[config.mk]
export PLATFORM = ihp-sg13g2
export DESIGN_NAME = joypad_emulator
export DESIGN_NICKNAME = d
export VERILOG_FILES = /design/src/rtl/vnes_pkg.sv /design/src/rtl/btn_debounce.sv /design/src/rtl/joypad_emulator.sv
export SDC_FILE = /design/constraint.sdc
export NUM_CORES = 1
export LEC_CHECK = 0
export ABC_AREA = 1
export ABC_CLOCK_PERIOD_IN_PS = 2900
export BUFFER_PORTS_ARGS = -buffer_cell sg13g2_buf_2
export CAP_MARGIN = 10
export CELL_PAD_IN_SITES_DETAIL_PLACEMENT = 1
export CELL_PAD_IN_SITES_GLOBAL_PLACEMENT = 2
export CORE_MARGIN = 20
export CORE_UTILIZATION = 45
export CTS_CLUSTER_DIAMETER = 40
export DETAILED_ROUTE_END_ITERATION = 6
export PLACE_DENSITY = 0.95
export SYNTH_ARGS = -nofsm -noshare
export SYNTH_HDL_FRONTEND = slang
export SYNTH_SLANG_ARGS = --single-unit
[constraint.sdc]
create_clock -name clk -period 2.9 [get_ports clk]
set_clock_uncertainty 0.1 [all_clocks]
set_input_delay 0.145 -clock clk [delete_from_list [all_inputs] [get_ports clk]]
set_output_delay 0.145 -clock clk [all_outputs]
set_load 0.03 [all_outputs]
[src/rtl/vnes_pkg.sv]
// Shared constants for the NES controller path: button bit positions and
// the default debounce window, used by the joypad and controller port blocks.
package vnes_pkg;

    localparam int unsigned NUM_BTNS  = 8;

    localparam int unsigned BTN_A      = 0;
    localparam int unsigned BTN_B      = 1;
    localparam int unsigned BTN_SELECT = 2;
    localparam int unsigned BTN_START  = 3;
    localparam int unsigned BTN_UP     = 4;
    localparam int unsigned BTN_DOWN   = 5;
    localparam int unsigned BTN_LEFT   = 6;
    localparam int unsigned BTN_RIGHT  = 7;

    localparam logic [15:0] DEBOUNCE_CYCLES_DEFAULT = 16'd50000;

endpackage

[src/rtl/btn_debounce.sv]
// One-bit button conditioner: 2-flop synchronizer followed by a stable-count
// debouncer that accepts a new level after DEBOUNCE_CYCLES consecutive cycles.
module btn_debounce
    import vnes_pkg::*;
#(
    parameter logic [15:0] DEBOUNCE_CYCLES = DEBOUNCE_CYCLES_DEFAULT
) (
    input  logic clk,
    input  logic reset,
    input  logic raw_i,
    output logic level_o
);

    localparam logic [15:0] CNT_LAST = DEBOUNCE_CYCLES - 16'd1;

    logic        meta_q;
    logic        sync_q;
    logic        level_q;
    logic        level_d;
    logic [15:0] cnt_q;
    logic [15:0] cnt_d;

    // Any return to the accepted level restarts the count, rejecting glitches.
    always_comb begin
        level_d = level_q;
        cnt_d   = cnt_q + 16'd1;
        if (sync_q == level_q) begin
            cnt_d = '0;
        end else if (cnt_q == CNT_LAST) begin
            level_d = sync_q;
            cnt_d   = '0;
        end
    end

    always_ff @(posedge clk) begin
        if (reset) begin
            meta_q  <= 1'b0;
            sync_q  <= 1'b0;
            level_q <= 1'b0;
            cnt_q   <= '0;
        end else begin
            meta_q  <= raw_i;
            sync_q  <= meta_q;
            level_q <= level_d;
            cnt_q   <= cnt_d;
        end
    end

    assign level_o = level_q;

endmodule

[src/rtl/joypad_emulator.sv]
// NES joypad emulator: debounces eight raw buttons and serves them through a
// 4021-style parallel-load / serial-shift register, active-low on the wire.
module joypad_emulator
    import vnes_pkg::*;
#(
    parameter logic [15:0] DEBOUNCE_CYCLES = DEBOUNCE_CYCLES_DEFAULT
) (
    input  logic                clk,
    input  logic                reset,
    input  logic [NUM_BTNS-1:0] btn_in,
    input  logic                ctrlr_latch,
    input  logic                ctrlr_clk,
    output logic                ctrlr_out,
    output logic [NUM_BTNS-1:0] btn_state
);

    logic [NUM_BTNS-1:0] btn_db;
    logic [7:0]          sh_q;
    logic [7:0]          sh_d;
    logic                clk_prev_q;

    for (genvar i = 0; i < NUM_BTNS; i++) begin : g_btn
        btn_debounce #(
            .DEBOUNCE_CYCLES(DEBOUNCE_CYCLES)
        ) u_debounce (
            .clk    (clk),
            .reset  (reset),
            .raw_i  (btn_in[i]),
            .level_o(btn_db[i])
        );
    end

    // Latch is level-sensitive and wins over a coincident shift-clock edge;
    // ones fill in from the top so an over-read reports "not pressed".
    always_comb begin
        sh_d = sh_q;
        if (ctrlr_latch) begin
            sh_d = ~btn_db;
        end else if (ctrlr_clk && !clk_prev_q) begin
            sh_d = {1'b1, sh_q[7:1]};
        end
    end

    always_ff @(posedge clk) begin
        if (reset) begin
            sh_q       <= '1;
            clk_prev_q <= 1'b0;
        end else begin
            sh_q       <= sh_d;
            clk_prev_q <= ctrlr_clk;
        end
    end

    assign ctrlr_out = sh_q[BTN_A];
    assign btn_state = btn_db;

endmodule

Word level (Yosys, flattened, before mapping). Index checks and enable logic that the tools add are counted.

Output and inout bits: 9. Bits of input ports: 12. Logic and storage cells: 88. Register bits after elaboration: 161.

Muxes and demuxes: 2. Eq/ne operators: 16. $add $sub $neg: 8. Bitwise gates (word level): 9. Reductions and logical operators: 19.

Operators by type and width (count): $add 16x1->16 const B (8); $eq 16x16->1 const B (8); $reduce_or 3->1 (8); $mux 8 (2); $reduce_and 2->1 (8); $eq 1x1->1 (8); $not 1->1 (8); $not 8->8 (1); $reduce_bool 2->1 (1); $logic_and 1x1->1 (1); $logic_not 1->1 (1).

Longest topological paths before layout. Gate-level depths: netlist (run 1).

Depth in word-level cells: 4. Depth in mapped cells: 12. Gate-level depth less buffers: 12.

Hierarchy. From an unflattened synthesis (run 1), not the netlist that was laid out.

Cells, all modules: 844. Area, all modules: 13562.6 um^2.

By module, submodules not included: btn_debounce (instances 8, area each 1576.7 um^2, cells each 97, seq. area each 930.8 um^2); joypad_emulator (instances 1, area each 948.9 um^2, cells each 68, seq. area each 440.9 um^2).

Worst setup path before layout (run 1). Ideal clock, no wire load.

Kind: reg-to-reg. Start point: register g_btn[6].u_debounce.cnt_q[0]. End point: register g_btn[6].u_debounce.cnt_q[15]. Cell stages (with the launch flop): 10. Arrival: 1.204 ns. Clock period less this slack: 1.423 ns. Setup slack: 1.477 ns. Path buffers: 0. Library setup time: 0.119 ns. Data required time: 2.681 ns. Cells stage by stage: dfrbpq_1 > nand2_2 > nor3_2 > nand4_1 > nor3_2 > nand4_1 > nor3_2 > nand2_2 > nand2b_2 > nor2b_2.

Longest elaborated chain between the ends: 2. Elaborated cells on any way between the ends: 3. Those cells by class: add/sub (1); eq/ne (1); reduce/logical (1).

RTL lines: from (decl) (RTL line btn_debounce.sv:20) `logic [15:0] cnt_q;`; from (signal assigned) (RTL line btn_debounce.sv:45) `cnt_q <= cnt_d;`; parallel branches: the longest is 2 deep, another holds $add 16x1->16.

Parallel ways; which one is timed is not known. A chain may end at the register's enable or synchronous reset.

Worst setup path after layout (run 1). Ends and elaborated chain as after synthesis.

==> impl_metrics.toml, run 1 <==
[outcome]
status = "finished with violations"
violations = "max-fanout violations"

[synth]
synth_flop_cell = "dfrbpq_1"
synth_top_area_share_pct = 59.13
ys_warn_count = 1
synth_cell_types = 24
synth.area.top_cells = "dfrbpq_1 (59%), nor2_1 (7.7%), nor3_1 (7.5%)"
ys_seq_area_share_pct = 59.13
syn_avg_cell_area_um2 = 16.41
syn_area_mm2 = 0.01334
synth_area_leader_cell = "dfrbpq_1"
syn_inst = 813
ys_seq_elements = 161

[timing]
fin_crit_ps = 1666
tightest_slew_ps = 224.6
fmax_mhz = 600.3
fin_ws_ps = 1234
final-hold-violation-count = 0
rsz0062_at_grt = "false"
finalCritPeriodShare_pct = 57.44
setup_viol = 0
drv_fanout = 1
max-slew-margin-rel_pct = 91.04
report.final.slew_viol_count = 0
final.setup.tns_ps = 0

[min_path]
holdPathEnd = "g_btn[1].u_debounce.sync_q"
whs_path_depth = 1
hold_class = "reg2reg"
hold_path_startpoint = "g_btn[1].u_debounce.meta_q"

[power_and_ir_drop]
peakVddDrop_mv = 2.631
p_leak_nw = 740.5
p_per_area_mw_per_mm2 = 333.8

[grt]
grt-ovfl-total = 0
grt_max_degree = 17
grt_use_total_pct = 6.282
grt_pass1_vias = 5977
antenna_found_initial = 0
grt_pass1_wl_um = 33810

[clock_network]
cts_buffers = 49
cts_tree = "done"
clk_latency_ps = 370
path_clk_slew_ps = 30
htreeDepth = 5
clock_sinks = 161
cts-root-buf = "buf_8"
cts_buffer_depth = 3

[die]
start_util_pct = 46.67
tap_cells = 0
io_pins = 21
fp.coreArea_mm2 = 0.02858
die_x_um = 212.2
dieArea_mm2 = 0.04501
rows = 44
die_y_um = 212.2

[routing]
route.metal3.wl_um = 8236
wl_um = 19800
drcViolationCount = 0
firstDrtPassIters = 4
vias = 5403
drt_iter0_markers = 189
avgRoutedWirePerCell_um = 18.86
via_per_inst = 5.146
ant_nets = 0
metal2_length_um = 11500
wl_metal4_um = 60

[placed_design]
dp_hpwl_um = 14280
gp_congestion = 0.4792
portBuffers = 20
pre_cts_ws_ps = 1228

[final_layout]
utilization_pct = 57.21
antenna_cells = 0
nets = 1063
final_cell_mix = "dfrbpq_1 (161), tiehi (161), nor2_1 (141)"
areaGrowthSynthToFinish_pct = 22.58
layout-drive-gt1-share_pct = 10.95
fillers = 1902

[critical_path]
r2r-end = "g_btn[6].u_debounce.cnt_q[15]"
r2r_setup_slack_ps = 1230
path_max_fanout = 5
reg2reg_depth = 9
path_class = "reg2reg"
rr_startpoint = "g_btn[6].u_debounce.cnt_q[0]"
startpoint = "g_btn[6].u_debounce.cnt_q[0]"
startpoint_type = "flop"
worstSetupEndpointType = "flop"
crit_required_ps = 3050
cp.arrival_ps = 1820

[flow_run]
drv_cap = 0
==> metal layers <==
metal / part of all wire, % / track usage [%]
Metal5: 0 / 0
Metal4: 0.30 / 0
Metal3: 42 / 9.552
Metal2: 58 / 16.34
==> worst max-delay path, stage by stage, from the launching register on <==
cell,delay (ps)
dfrbpq_1,200
nand2_2,80
nor3_2,150
nand4_1,220
nor3_2,170
nand4_1,220
nor3_2,200
nand2_2,90
nand2b_2,40
nor2b_2,90
==> sequential cells by signal, indices dropped and copies added, names as in the netlist <==
name	flops
g_btn.u_debounce.cnt_q	128
g_btn.u_debounce.level_o	8
g_btn.u_debounce.sync_q	8
clk_prev_q	1
sh_q	8
g_btn.u_debounce.meta_q	8
==> through the flow <==
step	hold slack [ps]	cell area, um^2	power (mW)	instances
after floorplan	135.1	14500	3.095	973
after global placement	147.9	14640	3.112	988
after detailed placement	151.5	14640	3.113	988
after CTS	147.5	16350	5.490	1050
after global routing	160.4	16350	5.612	1050
final	155.9	16350	5.457	1050
==> cell families (layout without fill, tap and decap cells) <==
logic type             count (synthesis)  count (layout)  share of synthesized area, %
XOR/XNOR                              13              13                         1.415
other                                  1             161                       0.05441
AND/OR/NAND/NOR                      451             451                         29.96
AO/OA/AOI/OAI                         53              53                         3.605
flip-flops                           161             161                         59.13
buffers and inverters                134             211                         5.836
==> cells in the mapped netlist, types with 14 or more instances <==
master	number
a21oi_1	23
nor2b_2	16
nor3_1	110
nor2_1	141
nand2_1	67
nor3_2	16
o21ai_1	30
nand3_1	21
inv_1	107
buf_1	27
nand4_1	14
dfrbpq_1	161
nor2b_1	26
==> area by class of cell <==
| type | instances | area [um^2] | area share (%) |
|---|---|---|---|
| Clock buffer | 49 | 1504 | 9.200 |
| Clock inverter | 1 | 5.443 | 0.03329 |
| Inverter | 107 | 582.4 | 3.562 |
| Multi-Input combinational cell | 517 | 4665 | 28.53 |
| Sequential cell | 161 | 7887 | 48.24 |
| Tie cell | 161 | 1168 | 7.147 |
| Timing Repair Buffer | 54 | 537.1 | 3.285 |
==> worst max-delay path by stage <==
stage | depth (start not counted) | slack (ps) | to
finish | 9 | 1230 | g_btn[6].u_debounce.cnt_q[15]
floorplan | 9 | 1480 | g_btn[6].u_debounce.cnt_q[15]
global placement | 9 | 1260 | g_btn[4].u_debounce.cnt_q[15]
CTS | 9 | 1200 | g_btn[4].u_debounce.cnt_q[15]
global route | 9 | 1030 | g_btn[4].u_debounce.cnt_q[15]
detailed placement | 9 | 1230 | g_btn[4].u_debounce.cnt_q[15]
==> power by group <==
group          total [mW]  internal, mW  switching [mW]
Combinational      0.0799        0.0259          0.0539
Sequential           3.02          3.02         0.00629
Clock                2.35          1.64           0.718
==> timing repair <==
action / 4_1_cts / 5_1_grt
hold buffers: 12 / 0
setup buffers: 0 / 0
endpoints found under the hold margin: 15 / 0
gates resized for setup: 0 / 0
(Power assumes the default switching activity.)
==> inputs of run 2 (changes only) <==
--- a/config.mk
+++ b/config.mk
@@ -5,17 +5,17 @@
 export SDC_FILE = /design/constraint.sdc
 export NUM_CORES = 1
 export LEC_CHECK = 0
-export ABC_AREA = 1
-export ABC_CLOCK_PERIOD_IN_PS = 2900
+export ABC_AREA = 0
+export ABC_CLOCK_PERIOD_IN_PS = 1500
 export BUFFER_PORTS_ARGS = -buffer_cell sg13g2_buf_2
 export CAP_MARGIN = 10
 export CELL_PAD_IN_SITES_DETAIL_PLACEMENT = 1
 export CELL_PAD_IN_SITES_GLOBAL_PLACEMENT = 2
 export CORE_MARGIN = 20
-export CORE_UTILIZATION = 45
+export CORE_UTILIZATION = 39
 export CTS_CLUSTER_DIAMETER = 40
 export DETAILED_ROUTE_END_ITERATION = 6
-export PLACE_DENSITY = 0.95
+export PLACE_DENSITY = 0.87
 export SYNTH_ARGS = -nofsm -noshare
 export SYNTH_HDL_FRONTEND = slang
 export SYNTH_SLANG_ARGS = --single-unit
==> constraint.sdc (replaced) <==
create_clock -name clk -period 1.5 [get_ports clk]
set_clock_uncertainty 0.1 [all_clocks]
set_input_delay 0.075 -clock clk [delete_from_list [all_inputs] [get_ports clk]]
set_output_delay 0.075 -clock clk [all_outputs]
set_load 0.03 [all_outputs]
==> run 2 against run 1 <==
  * Sequential share of layout area down 3.5 points
  * Final cell count grew 3.2%
  * Synthesized cell count rose by 6.5%
  * Critical endpoint is now g_btn[1].u_debounce.cnt_q[14]
  * The run still ends with max-fanout violations unresolved
  * Critical path type unchanged
  * Clock-buffer cell count did not move
  * Via count grew 8.2%
  * Global-route usage decreased by 0.59 points
==> impl_metrics.toml, run 2 <==
[outcome]
status = "finished with violations"
violations = "max-fanout violations"

[timing]
rsz0062_at_grt = "false"
tightest_slew_ps = 285.9
drv_fanout = 1
hold_ws_ps = 119.4
fmax_mhz = 757.4
fin_crit_ps = 1320
fin_ws_ps = 179.8
final-hold-violation-count = 0
finalCritPeriodShare_pct = 88.02
final.setup.tns_ps = 0
report.final.slew_viol_count = 0
max-slew-margin-rel_pct = 88.60
setup_viol = 0

[final_layout]
largest_reg_flops = 128
final_cell_mix = "dfrbpq_1 (161), tiehi (161), nor2_1 (145)"
top_register = "g_btn.u_debounce.cnt_q"
fillers = 2507
nets = 1097
areaGrowthSynthToFinish_pct = 18.60
utilization_pct = 47.84
layout-drive-gt1-share_pct = 8.210
antenna_cells = 0

[routing]
vias = 5847
drcViolationCount = 0
avgRoutedWirePerCell_um = 20.87
firstDrtPassIters = 4
wl_um = 22620
via_per_inst = 5.394
ant_nets = 0
drt_iter0_markers = 180

[clock_network]
cts_buffer_depth = 3
clk_latency_ps = 370
clock_sinks = 161
htreeDepth = 5
path_clk_slew_ps = 30
cts-root-buf = "buf_8"
cts_buffers = 49
cts_tree = "done"
postCtsSetupRepairBufs = 0

[critical_path]
reg2reg_depth = 5
cp_top_family = "simple AND/OR/NAND/NOR gates"
critical_path_depth = 5
rr_startpoint = "g_btn[1].u_debounce.cnt_q[0]"
startpoint = "g_btn[1].u_debounce.cnt_q[0]"
cpMaxStageDelayCell = "o21ai_1"
startpoint_type = "flop"
crit_chain = "and4_1 -> nand3_1 -> o21ai_1 -> buf_2 -> a21oi_1"
r2r-end = "g_btn[1].u_debounce.cnt_q[14]"
crit_required_ps = 1640
cp_slowest_stage_delay_ps = 270
worstSetupEndpointType = "flop"
cp.arrival_ps = 1460
crit_buf_inv = 1
path_max_fanout = 7
path_class = "reg2reg"
r2r_setup_slack_ps = 180

[placed_design]
pre_cts_ws_ps = 138.0
gp_congestion = 0.4633
portBuffers = 20
dp_hpwl_um = 16600

[power_and_ir_drop]
p_sw_share_pct = 14.37
p_total_mw = 10.55
p_comb_share_pct = 1.5
pwr-share-clk_pct = 43.3
p_switching_mw = 1.516
p_per_area_mw_per_mm2 = 598.7
peakVddDrop_mv = 12.86
seqPwrFrac_pct = 55.2
power.internal_mw = 9.034
p_leak_nw = 1175

[die]
start_util_pct = 40.34
dieArea_mm2 = 0.05531
rows = 50
die_x_um = 235.2
io_pins = 21
fp.coreArea_mm2 = 0.03683
tap_cells = 0
die_y_um = 235.2

[min_path]
hold_class = "in2reg"
whs_path_depth = 5
hold_path_startpoint = "ctrlr_latch"
holdPathEnd = "sh_q[7]"

[synth]
ys_warn_count = 1
syn_avg_cell_area_um2 = 17.16
synth_flop_cell = "dfrbpq_1"
ys_seq_elements = 161
synthTopCellsByCount = "dfrbpq_1 (161), nor2_1 (145), xnor2_1 (79)"
synth_top_area_share_pct = 53.08
synth.area.top_cells = "dfrbpq_1 (53%), xnor2_1 (7.7%), nor2_1 (7.1%)"
synth_cell_types = 32
synth_area_leader_cell = "dfrbpq_1"
syn_inst = 866
syn_area_mm2 = 0.01486
ys_seq_area_share_pct = 53.08
synth.most_common_cell = "dfrbpq_1"

[grt]
grt_pass1_wl_um = 38150
antenna_found_initial = 0
grt_pass1_vias = 6458
grt_max_degree = 17
grt_use_total_pct = 5.695
grt-ovfl-total = 0

[flow_run]
drv_cap = 0
## run 2: cell types whose count changed after synthesis, moves of 30 or more
cell | before | now
inv_1 | 107 | 39
nor3_1 | 110 | 18
nand2_1 | 67 | 36
xnor2_1 | 9 | 79
xor2_1 | 4 | 38
nand4_1 | 14 | 44
## run 2: worst max path at each step
stage / endpoint / slack, ps
2_1_floorplan: g_btn[6].u_debounce.cnt_q[12] / 240
3_3_place_gp: g_btn[1].u_debounce.cnt_q[6] / 150
3_5_place_dp: g_btn[1].u_debounce.cnt_q[6] / 140
4_1_cts: g_btn[1].u_debounce.cnt_q[14] / 140
5_1_grt: g_btn[1].u_debounce.cnt_q[12] / 30
6_report: g_btn[1].u_debounce.cnt_q[14] / 180
## run 2: layout make-up
class                      instances  area [um^2]  share of cell area (%)
clock buffer                      49         1504                   8.536
clock inverter                     1        5.443                 0.03089
inverter                          39        212.3                   1.205
multi-input combinational        604         6182                   35.08
sequential                       161         7887                   44.76
tie                              161         1168                   6.631
timing repair buffer              69        662.3                   3.758
## run 2: layer usage
metal | track usage, % | up-vias | wire, um
Metal5 | 0 | - | 0
Metal2 | 14.95 | 2521 | 13320
Metal3 | 8.530 | 42 | 9132
Metal4 | 0 | 0 | 170
Metal1 | - | 3284 | -
## run 2: what timing repair did
action,in CTS,in global routing
hold buffers,11,0
gates resized for setup,0,0
hold endpoints to repair,22,0
## run 2: stage by stage
step	instances	instance area, um^2
floorplan	1026	16020
CTS	1084	17620
global placement	1023	15930
finish	1084	17620
global route	1084	17620
detailed placement	1023	15930
## run 2: power groups by stage
stage          clock [mW]  combinational, mW  sequential, mW
2_1_floorplan           0              0.109            5.87
3_3_place_gp            0              0.132            5.87
3_5_place_dp            0              0.134            5.87
4_1_cts              4.65              0.152            5.82
5_1_grt              4.85              0.181            5.82
6_report             4.57              0.155            5.83
## run 2: kinds of logic (layout without fill, tap and decap cells)
| logic type | count (synthesis) | count (layout) | share of synthesized area, % |
|---|---|---|---|
| buf+inv | 100 | 158 | 5.263 |
| other cells | 1 | 161 | 0.04885 |
| simple gates | 426 | 426 | 25.86 |
| flops | 161 | 161 | 53.08 |
| mux | 7 | 7 | 0.8548 |
| xor+xnor | 117 | 117 | 11.43 |
| compound gates | 54 | 54 | 3.456 |
## run 2: worst reg2reg max path, stage delays in order, from the launching register on
cell	delay (ps)
dfrbpq_1	240
and4_1	240
nand3_1	120
o21ai_1	270
buf_2	190
a21oi_1	40
